==> config.mk <==
export PLATFORM = asap7
export DESIGN_NAME = handshake_register
export DESIGN_NICKNAME = d
export VERILOG_FILES = /design/src/rtl/handshake_register.sv
export SDC_FILE = /design/constraint.sdc
export NUM_CORES = 1
export LEC_CHECK = 0
export BUFFER_PORTS_ARGS = -buffer_cell BUFx2_ASAP7_75t_R
export CAP_MARGIN = 15
export CORE_AREA = 3 3 7.1 7.3
export CORNER = TC
export DETAILED_ROUTE_END_ITERATION = 16
export DIE_AREA = 0 0 10.1 10.3
export GPL_TIMING_DRIVEN = 1
export MAX_ROUTING_LAYER = M5
export PLACE_DENSITY = 0.71
export SETUP_SLACK_MARGIN = 15.0
export SYNTH_ARGS = -nofsm -noshare
export SYNTH_HDL_FRONTEND = slang
export SYNTH_SLANG_ARGS = --single-unit
==> constraint.sdc <==
# times in ps, capacitances in fF
create_clock -name iCLK -period 500 [get_ports iCLK]
set_input_delay 50 -clock iCLK [delete_from_list [all_inputs] [get_ports iCLK]]
set_output_delay 50 -clock iCLK [all_outputs]
set_load 10 [all_outputs]
==> src/rtl/handshake_register.sv <==
// handshake_register: single-clock valid/ready pipeline register.
//
// It cuts every timing path between an upstream stream (AM) and a downstream
// stream (BM). All outputs come straight from flops. Words leave BM in the
// order they entered AM, and no word is dropped or duplicated.
//
// Parameters:
//   WIDTH : payload width in bits (>= 1)
//   BURST : "no"  -> single-entry register. Throughput is one word every two
//                    cycles, and ready does not depend on any input.
//           "yes" -> two-entry skid buffer (MAIN + SKID). Throughput is one
//                    word per cycle, and ready is registered.
//
// Ports:
//   iCLK       clock, rising edge
//   iRST       asynchronous active-low reset
//   iValid_AM  upstream valid
//   oReady_AM  upstream ready; 0 while in reset, 1 from the first edge after
//   iData_AM   upstream payload
//   oValid_BM  downstream valid
//   iReady_BM  downstream ready
//   oData_BM   downstream payload; holds the last emitted word while invalid
//   iClear     synchronous flush. This port exists only when REGISTER_CLEAR_EN
//              is defined. A clear wins over a simultaneous accept, and
//              oData_BM keeps its value.
//
// Optional macro: REGISTER_CLEAR_EN (adds iClear).
module handshake_register #(
  parameter int unsigned WIDTH = 8,
  parameter string       BURST = "no"
) (
  input  logic             iCLK,
  input  logic             iRST,
  input  logic             iValid_AM,
  output logic             oReady_AM,
  input  logic [WIDTH-1:0] iData_AM,
  output logic             oValid_BM,
  input  logic             iReady_BM,
`ifdef REGISTER_CLEAR_EN
  input  logic             iClear,
`endif
  output logic [WIDTH-1:0] oData_BM
);

  logic clear;
`ifdef REGISTER_CLEAR_EN
  assign clear = iClear;
`else
  assign clear = 1'b0;
`endif

  if (WIDTH < 1) begin : g_bad_width
    $error("handshake_register: WIDTH must be >= 1");
  end

  if (BURST == "no") begin : g_single
    typedef enum logic {StEmpty, StFull} state_e;

    state_e           state_q, state_d;
    logic             ready_q, ready_d;
    logic [WIDTH-1:0] data_q, data_d;

    always_comb begin
      state_d = state_q;
      data_d  = data_q;
      unique case (state_q)
        StEmpty: begin
          // ready_q is still 0 on the first edge after reset, so that edge
          // cannot accept a word.
          if (iValid_AM && ready_q) begin
            state_d = StFull;
            data_d  = iData_AM;
          end
        end
        StFull: begin
          if (iReady_BM) state_d = StEmpty;
        end
      endcase
      if (clear) begin
        state_d = StEmpty;
        data_d  = data_q;
      end
      ready_d = (state_d == StEmpty);
    end

    always_ff @(posedge iCLK or negedge iRST) begin
      if (!iRST) begin
        state_q <= StEmpty;
        ready_q <= 1'b0;
        data_q  <= '0;
      end else begin
        state_q <= state_d;
        ready_q <= ready_d;
        data_q  <= data_d;
      end
    end

    assign oReady_AM = ready_q;
    assign oValid_BM = (state_q == StFull);
    assign oData_BM  = data_q;

  end else if (BURST == "yes") begin : g_skid
    logic             main_valid_q, main_valid_d;
    logic [WIDTH-1:0] main_data_q, main_data_d;
    logic             skid_valid_q, skid_valid_d;
    logic [WIDTH-1:0] skid_data_q, skid_data_d;
    logic             ready_q, ready_d;
    logic             accept, emit;

    // ready_q mirrors !skid_valid_q once out of reset. An accept therefore
    // always finds SKID empty.
    assign accept = iValid_AM && ready_q;
    assign emit   = main_valid_q && iReady_BM;

    always_comb begin
      main_valid_d = main_valid_q;
      main_data_d  = main_data_q;
      skid_valid_d = skid_valid_q;
      skid_data_d  = skid_data_q;

      if (emit) begin
        if (skid_valid_q) begin
          main_data_d  = skid_data_q;
          skid_valid_d = 1'b0;
        end else begin
          main_valid_d = 1'b0;
        end
      end

      if (accept) begin
        if (!main_valid_q || emit) begin
          main_valid_d = 1'b1;
          main_data_d  = iData_AM;
        end else begin
          skid_valid_d = 1'b1;
          skid_data_d  = iData_AM;
        end
      end

      if (clear) begin
        main_valid_d = 1'b0;
        skid_valid_d = 1'b0;
        main_data_d  = main_data_q;
        skid_data_d  = skid_data_q;
      end

      ready_d = !skid_valid_d;
    end

    always_ff @(posedge iCLK or negedge iRST) begin
      if (!iRST) begin
        main_valid_q <= 1'b0;
        main_data_q  <= '0;
        skid_valid_q <= 1'b0;
        skid_data_q  <= '0;
        ready_q      <= 1'b0;
      end else begin
        main_valid_q <= main_valid_d;
        main_data_q  <= main_data_d;
        skid_valid_q <= skid_valid_d;
        skid_data_q  <= skid_data_d;
        ready_q      <= ready_d;
      end
    end

    assign oReady_AM = ready_q;
    assign oValid_BM = main_valid_q;
    assign oData_BM  = main_data_q;

  end else begin : g_bad_burst
    $error("handshake_register: BURST must be \"no\" or \"yes\"");
    assign oReady_AM = 1'b0;
    assign oValid_BM = 1'b0;
    assign oData_BM  = '0;
  end

endmodule

==> results of run 1 <==
logic make-up (layout without fill, tap and decap cells):
group | count (synthesis) | count (layout) | synth area share [%]
other | 1 | 10 | 0.6329
buffers and inverters | 16 | 37 | 14.35
AO/OA/AOI/OAI | 10 | 10 | 15.40
AND/OR/NAND/NOR | 9 | 9 | 14.77
flip-flops | 10 | 10 | 54.85
power by group through the flow:
stage / Combinational (mW) / Clock, mW / Sequential [mW]
final: 0.0854 / 0.0133 / 0.0472
after global routing: 0.0887 / 0.0143 / 0.0479
after CTS: 0.0870 / 0.0137 / 0.0472
after detailed placement: 0.0867 / 0 / 0.0478
after global placement: 0.0864 / 0 / 0.0477
after floorplan: 0.0737 / 0 / 0.0447
metal layers:
layer  share of wire, %  track usage (%)  vias up
M6                    0                -        0
M3                   41            3.206       29
M7                    0                -        -
M1                    -                -      198
M2                   35            3.636      246
M5                   12            1.938        0
M4                   11            1.532       16
final cells by class:
class,count,area (µm²)
Inverter,13,0.6269
Tie cell,10,0.4374
Timing Repair Buffer,21,1.531
Multi-Input combinational cell,19,2.085
Fill cell,99,6.838
Tap cell,30,0.8748
Sequential cell,10,3.791
Clock buffer,3,0.2187
how the worst max path moves through the flow:
stage | end | startpoint
2_1_floorplan | oData_BM[1]$_DFFE_PN0P_ | oReady_AM$_DFF_PN0_
3_3_place_gp | oData_BM[4]$_DFFE_PN0P_ | oValid_BM$_DFF_PN0_
3_5_place_dp | oData_BM[0]$_DFFE_PN0P_ | oValid_BM$_DFF_PN0_
4_1_cts | oValid_BM | oValid_BM$_DFF_PN0_
5_1_grt | oValid_BM | oValid_BM$_DFF_PN0_
6_report | oValid_BM | oValid_BM$_DFF_PN0_
cells in the mapped netlist (all sizes together):
cell and number:
INV 13, DFFASRHQN 10, AND4 8, AO21 6, BUF 3, AOI21 2
OA21 1, OAI21 1, OR3 1, TIEHI 1
critical path: stages, from the launching register on:
cell and delay [ps]:
DFFASRHQNx1 94, INVx2 18, BUFx2 40
stage by stage:
stage,instance area (µm²),hold WS [ps]
global placement,9.346,52.94
floorplan,7.305,28.84
global route,9.564,6.087
CTS,9.564,7.403
detailed placement,9.346,53.05
finish,9.564,7.857
registers in the layout, summed over array words and instances, names as in the netlist:
signal     flops
oData_BM       8
oReady_AM      1
oValid_BM      1
==> qor.txt, run 1 <==
Routed WL = 170 µm
1st-iter DRT viols = 6
register area share after synthesis = 54.85%
power after layout = 0.1459 mW
vias in the first global route = 503
die width = 10.10 µm
DR WL/cell = 1.604 µm
Least-Margin Pin Slew = 87.64 ps
Syn Inst Count = 46
placed cells = 103
top cells by area, synth = DFFASRHQNx1 55%, AND4x2 14%, AO21x2 8.9%, INVx1 6.3%, BUFx6f 4.2%
final period utilization = 48.32%
Reg power frac = 32.3%
FF-to-FF Start = oValid_BM$_DFF_PN0_
Die Footprint = 104.0 µm²
Post-Route Utilization = 58.31%
Layout area overhead = 38.40%
die height = 10.30 µm
wl on M2 = 60 µm
worst reg2reg path depth = 3
Setup TNS = 0 ps
post-CTS setup buffers = 0
most frequent cells in the layout = 24 x BUFx2, 10 x INVx1, 10 x DFFASRHQNx1, 10 x TIEHIx1, 8 x AND4x2
share of cells above drive strength 1 = 55.26%
Final #Nets = 90
Psw = 0.07532 mW
detailed-route via count = 489
Antenna diodes = 0
first-pass GRT wire length = 258 µm
M3 Wirelength = 70 µm
RSZ-0062 raised after global routing = no
worst min-delay path class = primary input to async pin
M4 wire len = 19 µm
RD Place Congestion = 0.4948
CTS resizes = 0
P_leak = 5.864 nW
Port Buffer Count = 21
Slew Viols, Final = 0
hold buffer count at cts = 0
maximum root-to-sink buffer count = 2
Starting Density = 42.14%
Max-slew headroom = 72.61%
Detailed Routing Iterations Pass 1 = 4
root buffer cell = BUFx2
switch share = 51.63%
Synth top area share = 54.85%
num rows = 15
startpoint class of the critical path = flop
worst setup margin = 258.4 ps
Final ANT Viol Nets = 0
MaxCap Viol Count = 0
DRC viols = 0
Core ar. = 16.40 µm²
Max Fclk = 4.139 GHz
combinational share of power = 58.5%
GRT Util Overall = 2.664%
CTS Sinks = 10
P_int = 0.07057 mW
Final setup viols = 0
Worst Skew = 1.718 ps
pwr dens = 15250 nW/µm²
Critical Path End Type = output port
clock power share = 9.1%
worst skew pair latency = 38 ps
minimum clock period = 241.6 ps
mapped cell area = 6.911 µm²
Worst Path Required = 450 ps
kind of critical path = flop to output port
worst vdd ir = 0.003912 V
critical path arrival = 192 ps
CP max FO = 11
Yosys warning total = 1
total CTS buffers = 3
r2r setup slk = 286 ps
Max H-tree Level = 1
Yosys reg bits = 10
CTS tree = built
mean post-synth cell area = 0.1502 µm²
global route overflow = 0
Post-Layout Cell Count = 106
largest net degree at the start of global routing = 12
area leader, netlist = DFFASRHQNx1
Crit Reg-Reg Endpoint = oData_BM[3]$_DFFE_PN0P_
status = finished, final reports clean
Vias/cell = 4.613
post-DP HPWL = 145.2 µm
Netlist cell types = 13
pre-CTS WS = 286.5 ps
final hold violations = 0
clk slew on worst S/H paths = 18 ps
most common cell after layout, fill and taps aside = BUFx2
IO Count = 22
Note: power is estimated with default switching activity, not from simulation.
==> run 2: changes to the inputs <==
Clock period 500 ps to 250 ps, I/O delays scaled along.
==> run 2 against run 1 <==
First-iteration DRC count increased to 2.7 times the previous value. Global-route usage grew 0.17 points. Critical path depth stayed put. Die area stayed put. Worst hold slack gained 1.8 ps. Power up 110%. Via count is 8.4% higher. Clock skew grew 0.53 ps. Wire length rose by 2.4%. Cell count grew 4.7%. Critical path type unchanged. Largest cell class unchanged. Largest power group unchanged.
==> qor.txt, run 2 (synthesis gave the netlist of run 1 again) <==
hold depth = 3
die height = 10.30 µm
Die Footprint = 104.0 µm²
CP startpoint = oReady_AM$_DFF_PN0_
startpoint class of the critical path = flop
RD Place Congestion = 0.4762
Critical Path End Type = output port
1st-iter DRT viols = 16
RSZ-0062 raised after global routing = no
Routed WL = 174 µm
IO Count = 22
P_leak = 6.420 nW
critical path's largest stage delay = 66 ps
status = finished, final reports clean
root buffer cell = BUFx2
Final #Nets = 94
critical path arrival = 177 ps
Critical-path top delay cell = DFFASRHQNx1
CTS Sinks = 10
total CTS buffers = 3
worst skew pair latency = 40 ps
area taken by multi-input logic gates = 2.085 µm²
Max-slew headroom = 74.53%
power after layout = 0.3112 mW
CP cell instances = INVx2, BUFx2
Final setup viols = 0
filler cell count = 99
Port Buffer Count = 21
FF-to-FF Start = oValid_BM$_DFF_PN0_
DR WL/cell = 1.568 µm
most frequent cells in the layout = 27 x BUFx2, 10 x INVx1, 10 x DFFASRHQNx1, 10 x TIEHIx1, 8 x AND4x2
hold endpoint = oValid_BM$_DFF_PN0_
Setup TNS = 0 ps
CTS tree = built
Crit Reg-Reg Endpoint = oData_BM[6]$_DFFE_PN0P_
GRT Util Overall = 2.837%
final period utilization = 80.68%
post-CTS setup buffers = 0
first-pass GRT wire length = 270 µm
hold path start = iReady_BM
global route overflow = 0
Slew Viols, Final = 0
Max H-tree Level = 1
Worst Skew = 2.246 ps
CTS resizes = 0
minimum clock period = 201.7 ps
kind of critical path = flop to output port
post-DP HPWL = 145.1 µm
die width = 10.10 µm
Final ANT Viol Nets = 0
Max Fclk = 4.958 GHz
Core ar. = 16.40 µm²
largest net degree at the start of global routing = 11
num rows = 15
share of cells above drive strength 1 = 58.02%
r2r setup slk = 70 ps
Vias/cell = 4.775
detailed-route via count = 530
Least-Margin Pin Slew = 81.49 ps
vias in the first global route = 527
maximum root-to-sink buffer count = 2
pwr dens = 30980 nW/µm²
DRC viols = 0
final hold violations = 0
worst min-delay path class = primary input to flop
Detailed Routing Iterations Pass 1 = 2
CP max FO = 9
Antenna diodes = 0
Layout area overhead = 45.36%
clk slew on worst S/H paths = 20 ps
Sequential Area = 3.791 µm²
Worst Path Required = 225 ps
worst reg2reg path depth = 3
Starting Density = 42.14%
most common cell after layout, fill and taps aside = BUFx2
max reg flops = 8
worst vdd ir = 0.008533 V
MaxCap Viol Count = 0
[run 2: worst max-delay path by stage]
stage / to / slack, ps / cells after the start
2_1_floorplan: oData_BM[1]$_DFFE_PN0P_ / 68 / 3
3_3_place_gp: oData_BM[2]$_DFFE_PN0P_ / 75 / 3
3_5_place_dp: oData_BM[6]$_DFFE_PN0P_ / 72 / 3
4_1_cts: oReady_AM / 46 / 2
5_1_grt: oReady_AM / 41 / 2
6_report: oReady_AM / 48 / 2
[run 2: area by class of cell]
type                            count  share of cell area, %
Sequential cell                    10                  37.74
Tie cell                           10                  4.354
Inverter                           13                  6.241
Multi-Input combinational cell     19                  20.75
Timing Repair Buffer               25                  18.29
Clock buffer                        4                  3.919
Tap cell                           30                  8.708
[run 2: metal layers]
layer | share of wire [%] | wire length (µm) | up-vias | global-route usage, %
M1 | - | - | 207 | -
M3 | 46 | 80 | 32 | 3.943
M2 | 29 | 51 | 271 | 3.404
M5 | 8.6 | 15 | 0 | 1.444
M4 | 16 | 27 | 20 | 2.083
M6 | 0 | 0 | 0 | -
M7 | 0 | 0 | - | -
[run 2: power breakdown]
group	total (mW)	internal, mW	switching [mW]
logic	0.180	0.0527	0.127
clock network	0.0420	0.0255	0.0164
registers	0.0893	0.0788	0.0105
[run 2: per-stage QoR]
step | cell area, µm² | std cells | setup WS (ps) | hold WS (ps) | utilization, %
after floorplan | 7.305 | 55 | 67.71 | 3.837 | -
after global placement | 9.433 | 104 | 75.01 | 28.25 | 57.51
after detailed placement | 9.433 | 104 | 72.34 | 27.61 | 57.51
after CTS | 10.05 | 111 | 45.86 | 8.582 | 61.24
after global routing | 10.05 | 111 | 40.82 | 7.502 | 61.24
final | 10.05 | 111 | 48.31 | 9.617 | 61.24
[run 2: timing repair]
action / CTS / global route
hold endpoints to repair: 11 / 0
endpoints found under the setup margin: 0 / 0
hold buffers: 3 / 0
[run 2: critical path, delay by kind of cell (launching register included)]
kind | cells | cell delay, ps
buffers and inverters | 2 | 69
flip-flops | 1 | 66
==> run 3: changes to the inputs <==
Settings changed: CORE_AREA 3 3 7.1 7.3 to default, CORE_MARGIN from default to 3, CORE_UTILIZATION from default to 42, DIE_AREA 0 0 10.1 10.3 to default, PLACE_DENSITY 0.71 to 0.74.
Clock period 250 ps to 180 ps, I/O delays scaled along.
==> run 3 against run 2 <==
Via count up 0.19%. Critical path depth rose by 2. Clock skew down 0.26 ps. Die area down 2.8%. Sequential power is 41% higher. Sequential share of layout area down 3.3 points. Wire length grew 9.2%. Worst hold slack worse by 6.8 ps. Setup slack worse by 47 ps. Power is 61% higher. Clock-buffer cell count is the same. Critical endpoint is now oData_BM[3]$_DFFE_PN0P_. Highest routed layer unchanged.
==> qor.txt, run 3 (synthesis gave the netlist of run 1 again) <==
FF-to-FF Start = oReady_AM$_DFF_PN0_
root buffer cell = BUFx2
Routed WL = 190 µm
Max Fclk = 5.590 GHz
die width = 10.06 µm
global route overflow = 0
worst vdd ir = 0.01178 V
area of placed instances = 9.404 µm²
Port Buffer Count = 21
Crit Reg-Reg Endpoint = oData_BM[3]$_DFFE_PN0P_
hold endpoint = oValid_BM$_DFF_PN0_
Antenna diodes = 0
Max-slew headroom = 85.99%
CTS Sinks = 10
final period utilization = 99.38%
DRC viols = 0
Layout area overhead = 59.28%
detailed-route via count = 531
largest net degree at the start of global routing = 11
pwr dens = 45400 nW/µm²
hold depth = 3
area taken by multi-input logic gates = 2.100 µm²
placed cells = 102
Design Area, Final = 11.01 µm²
Slew Viols, Final = 0
Final setup viols = 0
worst setup margin = 1.114 ps
most frequent cells in the layout = 17 x BUFx2, 11 x BUFx6f, 10 x DFFASRHQNx1, 10 x TIEHIx1, 9 x INVx1
worst min-delay path class = primary input to flop
most common cell after layout, fill and taps aside = BUFx2
total CTS buffers = 3
worst skew pair latency = 39 ps
r2r setup slk = 1 ps
Vias/cell = 4.784
startpoint class of the critical path = flop
IO Count = 22
GRT Util Overall = 2.848%
Sequential Area = 3.791 µm²
Setup TNS = 0 ps
Final #Nets = 96
max reg flops = 8
MaxCap Viol Count = 0
hold path start = iReady_BM
status = finished, final reports clean
post-DP HPWL = 149.3 µm
Starting Density = 45.75%
Least-Margin Pin Slew = 44.84 ps
maximum root-to-sink buffer count = 2
RD Place Congestion = 0.4602
final hold violations = 0
first-pass GRT wire length = 263 µm
Critical Path End Type = flop
CP max FO = 7
clk slew on worst S/H paths = 20 ps
1st-iter DRT viols = 21
Post-Layout Cell Count = 111
Post-Route Utilization = 72.88%
CTS tree = built
kind of critical path = flop to flop
pre-CTS WS = 0.6040 ps
Worst Skew = 1.990 ps
die height = 10.06 µm
worst reg2reg path depth = 4
filler cell count = 82
Die Footprint = 101.1 µm²
CP startpoint = oReady_AM$_DFF_PN0_
minimum clock period = 178.9 ps
P_leak = 8.347 nW
num rows = 14
vias in the first global route = 523
share of cells above drive strength 1 = 61.45%
Core ar. = 15.10 µm²
RSZ-0062 raised after global routing = yes
DR WL/cell = 1.712 µm
Final ANT Viol Nets = 0
Detailed Routing Iterations Pass 1 = 2
critical path arrival = 202 ps
Max H-tree Level = 1
Worst Path Required = 203 ps
-- run 3: worst max path at each step --
stage                                    to  slack [ps]  depth (start not counted)
floorplan           oData_BM[0]$_DFFE_PN0P_           2                          4
global placement    oData_BM[6]$_DFFE_PN0P_           3                          3
finish              oData_BM[3]$_DFFE_PN0P_           1                          4
global route        oData_BM[3]$_DFFE_PN0P_        -0.4                          4
CTS                 oData_BM[6]$_DFFE_PN0P_           5                          4
detailed placement  oData_BM[6]$_DFFE_PN0P_         0.6                          3
-- run 3: stage by stage --
| stage | total power [mW] | hold slack, ps |
|---|---|---|
| 2_1_floorplan | 0.3310 | -3.163 |
| 3_3_place_gp | 0.3790 | 21.16 |
| 3_5_place_dp | 0.3808 | 21.21 |
| 4_1_cts | 0.4802 | 1.812 |
| 5_1_grt | 0.5135 | 0.7883 |
| 6_report | 0.4997 | 2.850 |
-- run 3: repair_timing --
action | in CTS | in global routing
setup endpoints to repair | 20 | 18
hold buffers | 3 | 0
setup buffers | 2 | 1
pin swaps | 1 | 0
gates cloned | 0 | 0
gates resized for setup | 20 | 12
hold endpoints to repair | 11 | 0
-- run 3: power by group --
| group | switching, mW | leakage (nW) | internal [mW] |
|---|---|---|---|
| combinational | 0.189 | 6.14 | 0.127 |
| clock | 0.0228 | 0.443 | 0.0355 |
| sequential | 0.0168 | 1.76 | 0.109 |
| total | 0.228 | 8.35 | 0.271 |
-- run 3: final cells by class --
type | count | share of cell area, %
multi-input combinational | 19 | 19.07
sequential | 10 | 34.44
timing repair buffer | 27 | 25.43
clock buffer | 4 | 3.576
tap | 28 | 7.417
inverter | 13 | 6.093
tie | 10 | 3.974
-- run 3: worst max-delay path, cell delays in order (launching register included) --
cell and delay [ps]:
DFFASRHQNx1 72, INVx3 18, BUFx6f 21, AND4x2 33
AO21x2 17
-- run 3: per-layer routing --
layer / wire length, µm / global-route usage (%) / vias up
M1: - / - / 211
M2: 63 / 3.718 / 266
M3: 75 / 3.530 / 36
M4: 23 / 1.721 / 18
M5: 28 / 2.058 / 0
M6: 0 / - / 0
M7: 0 / - / -
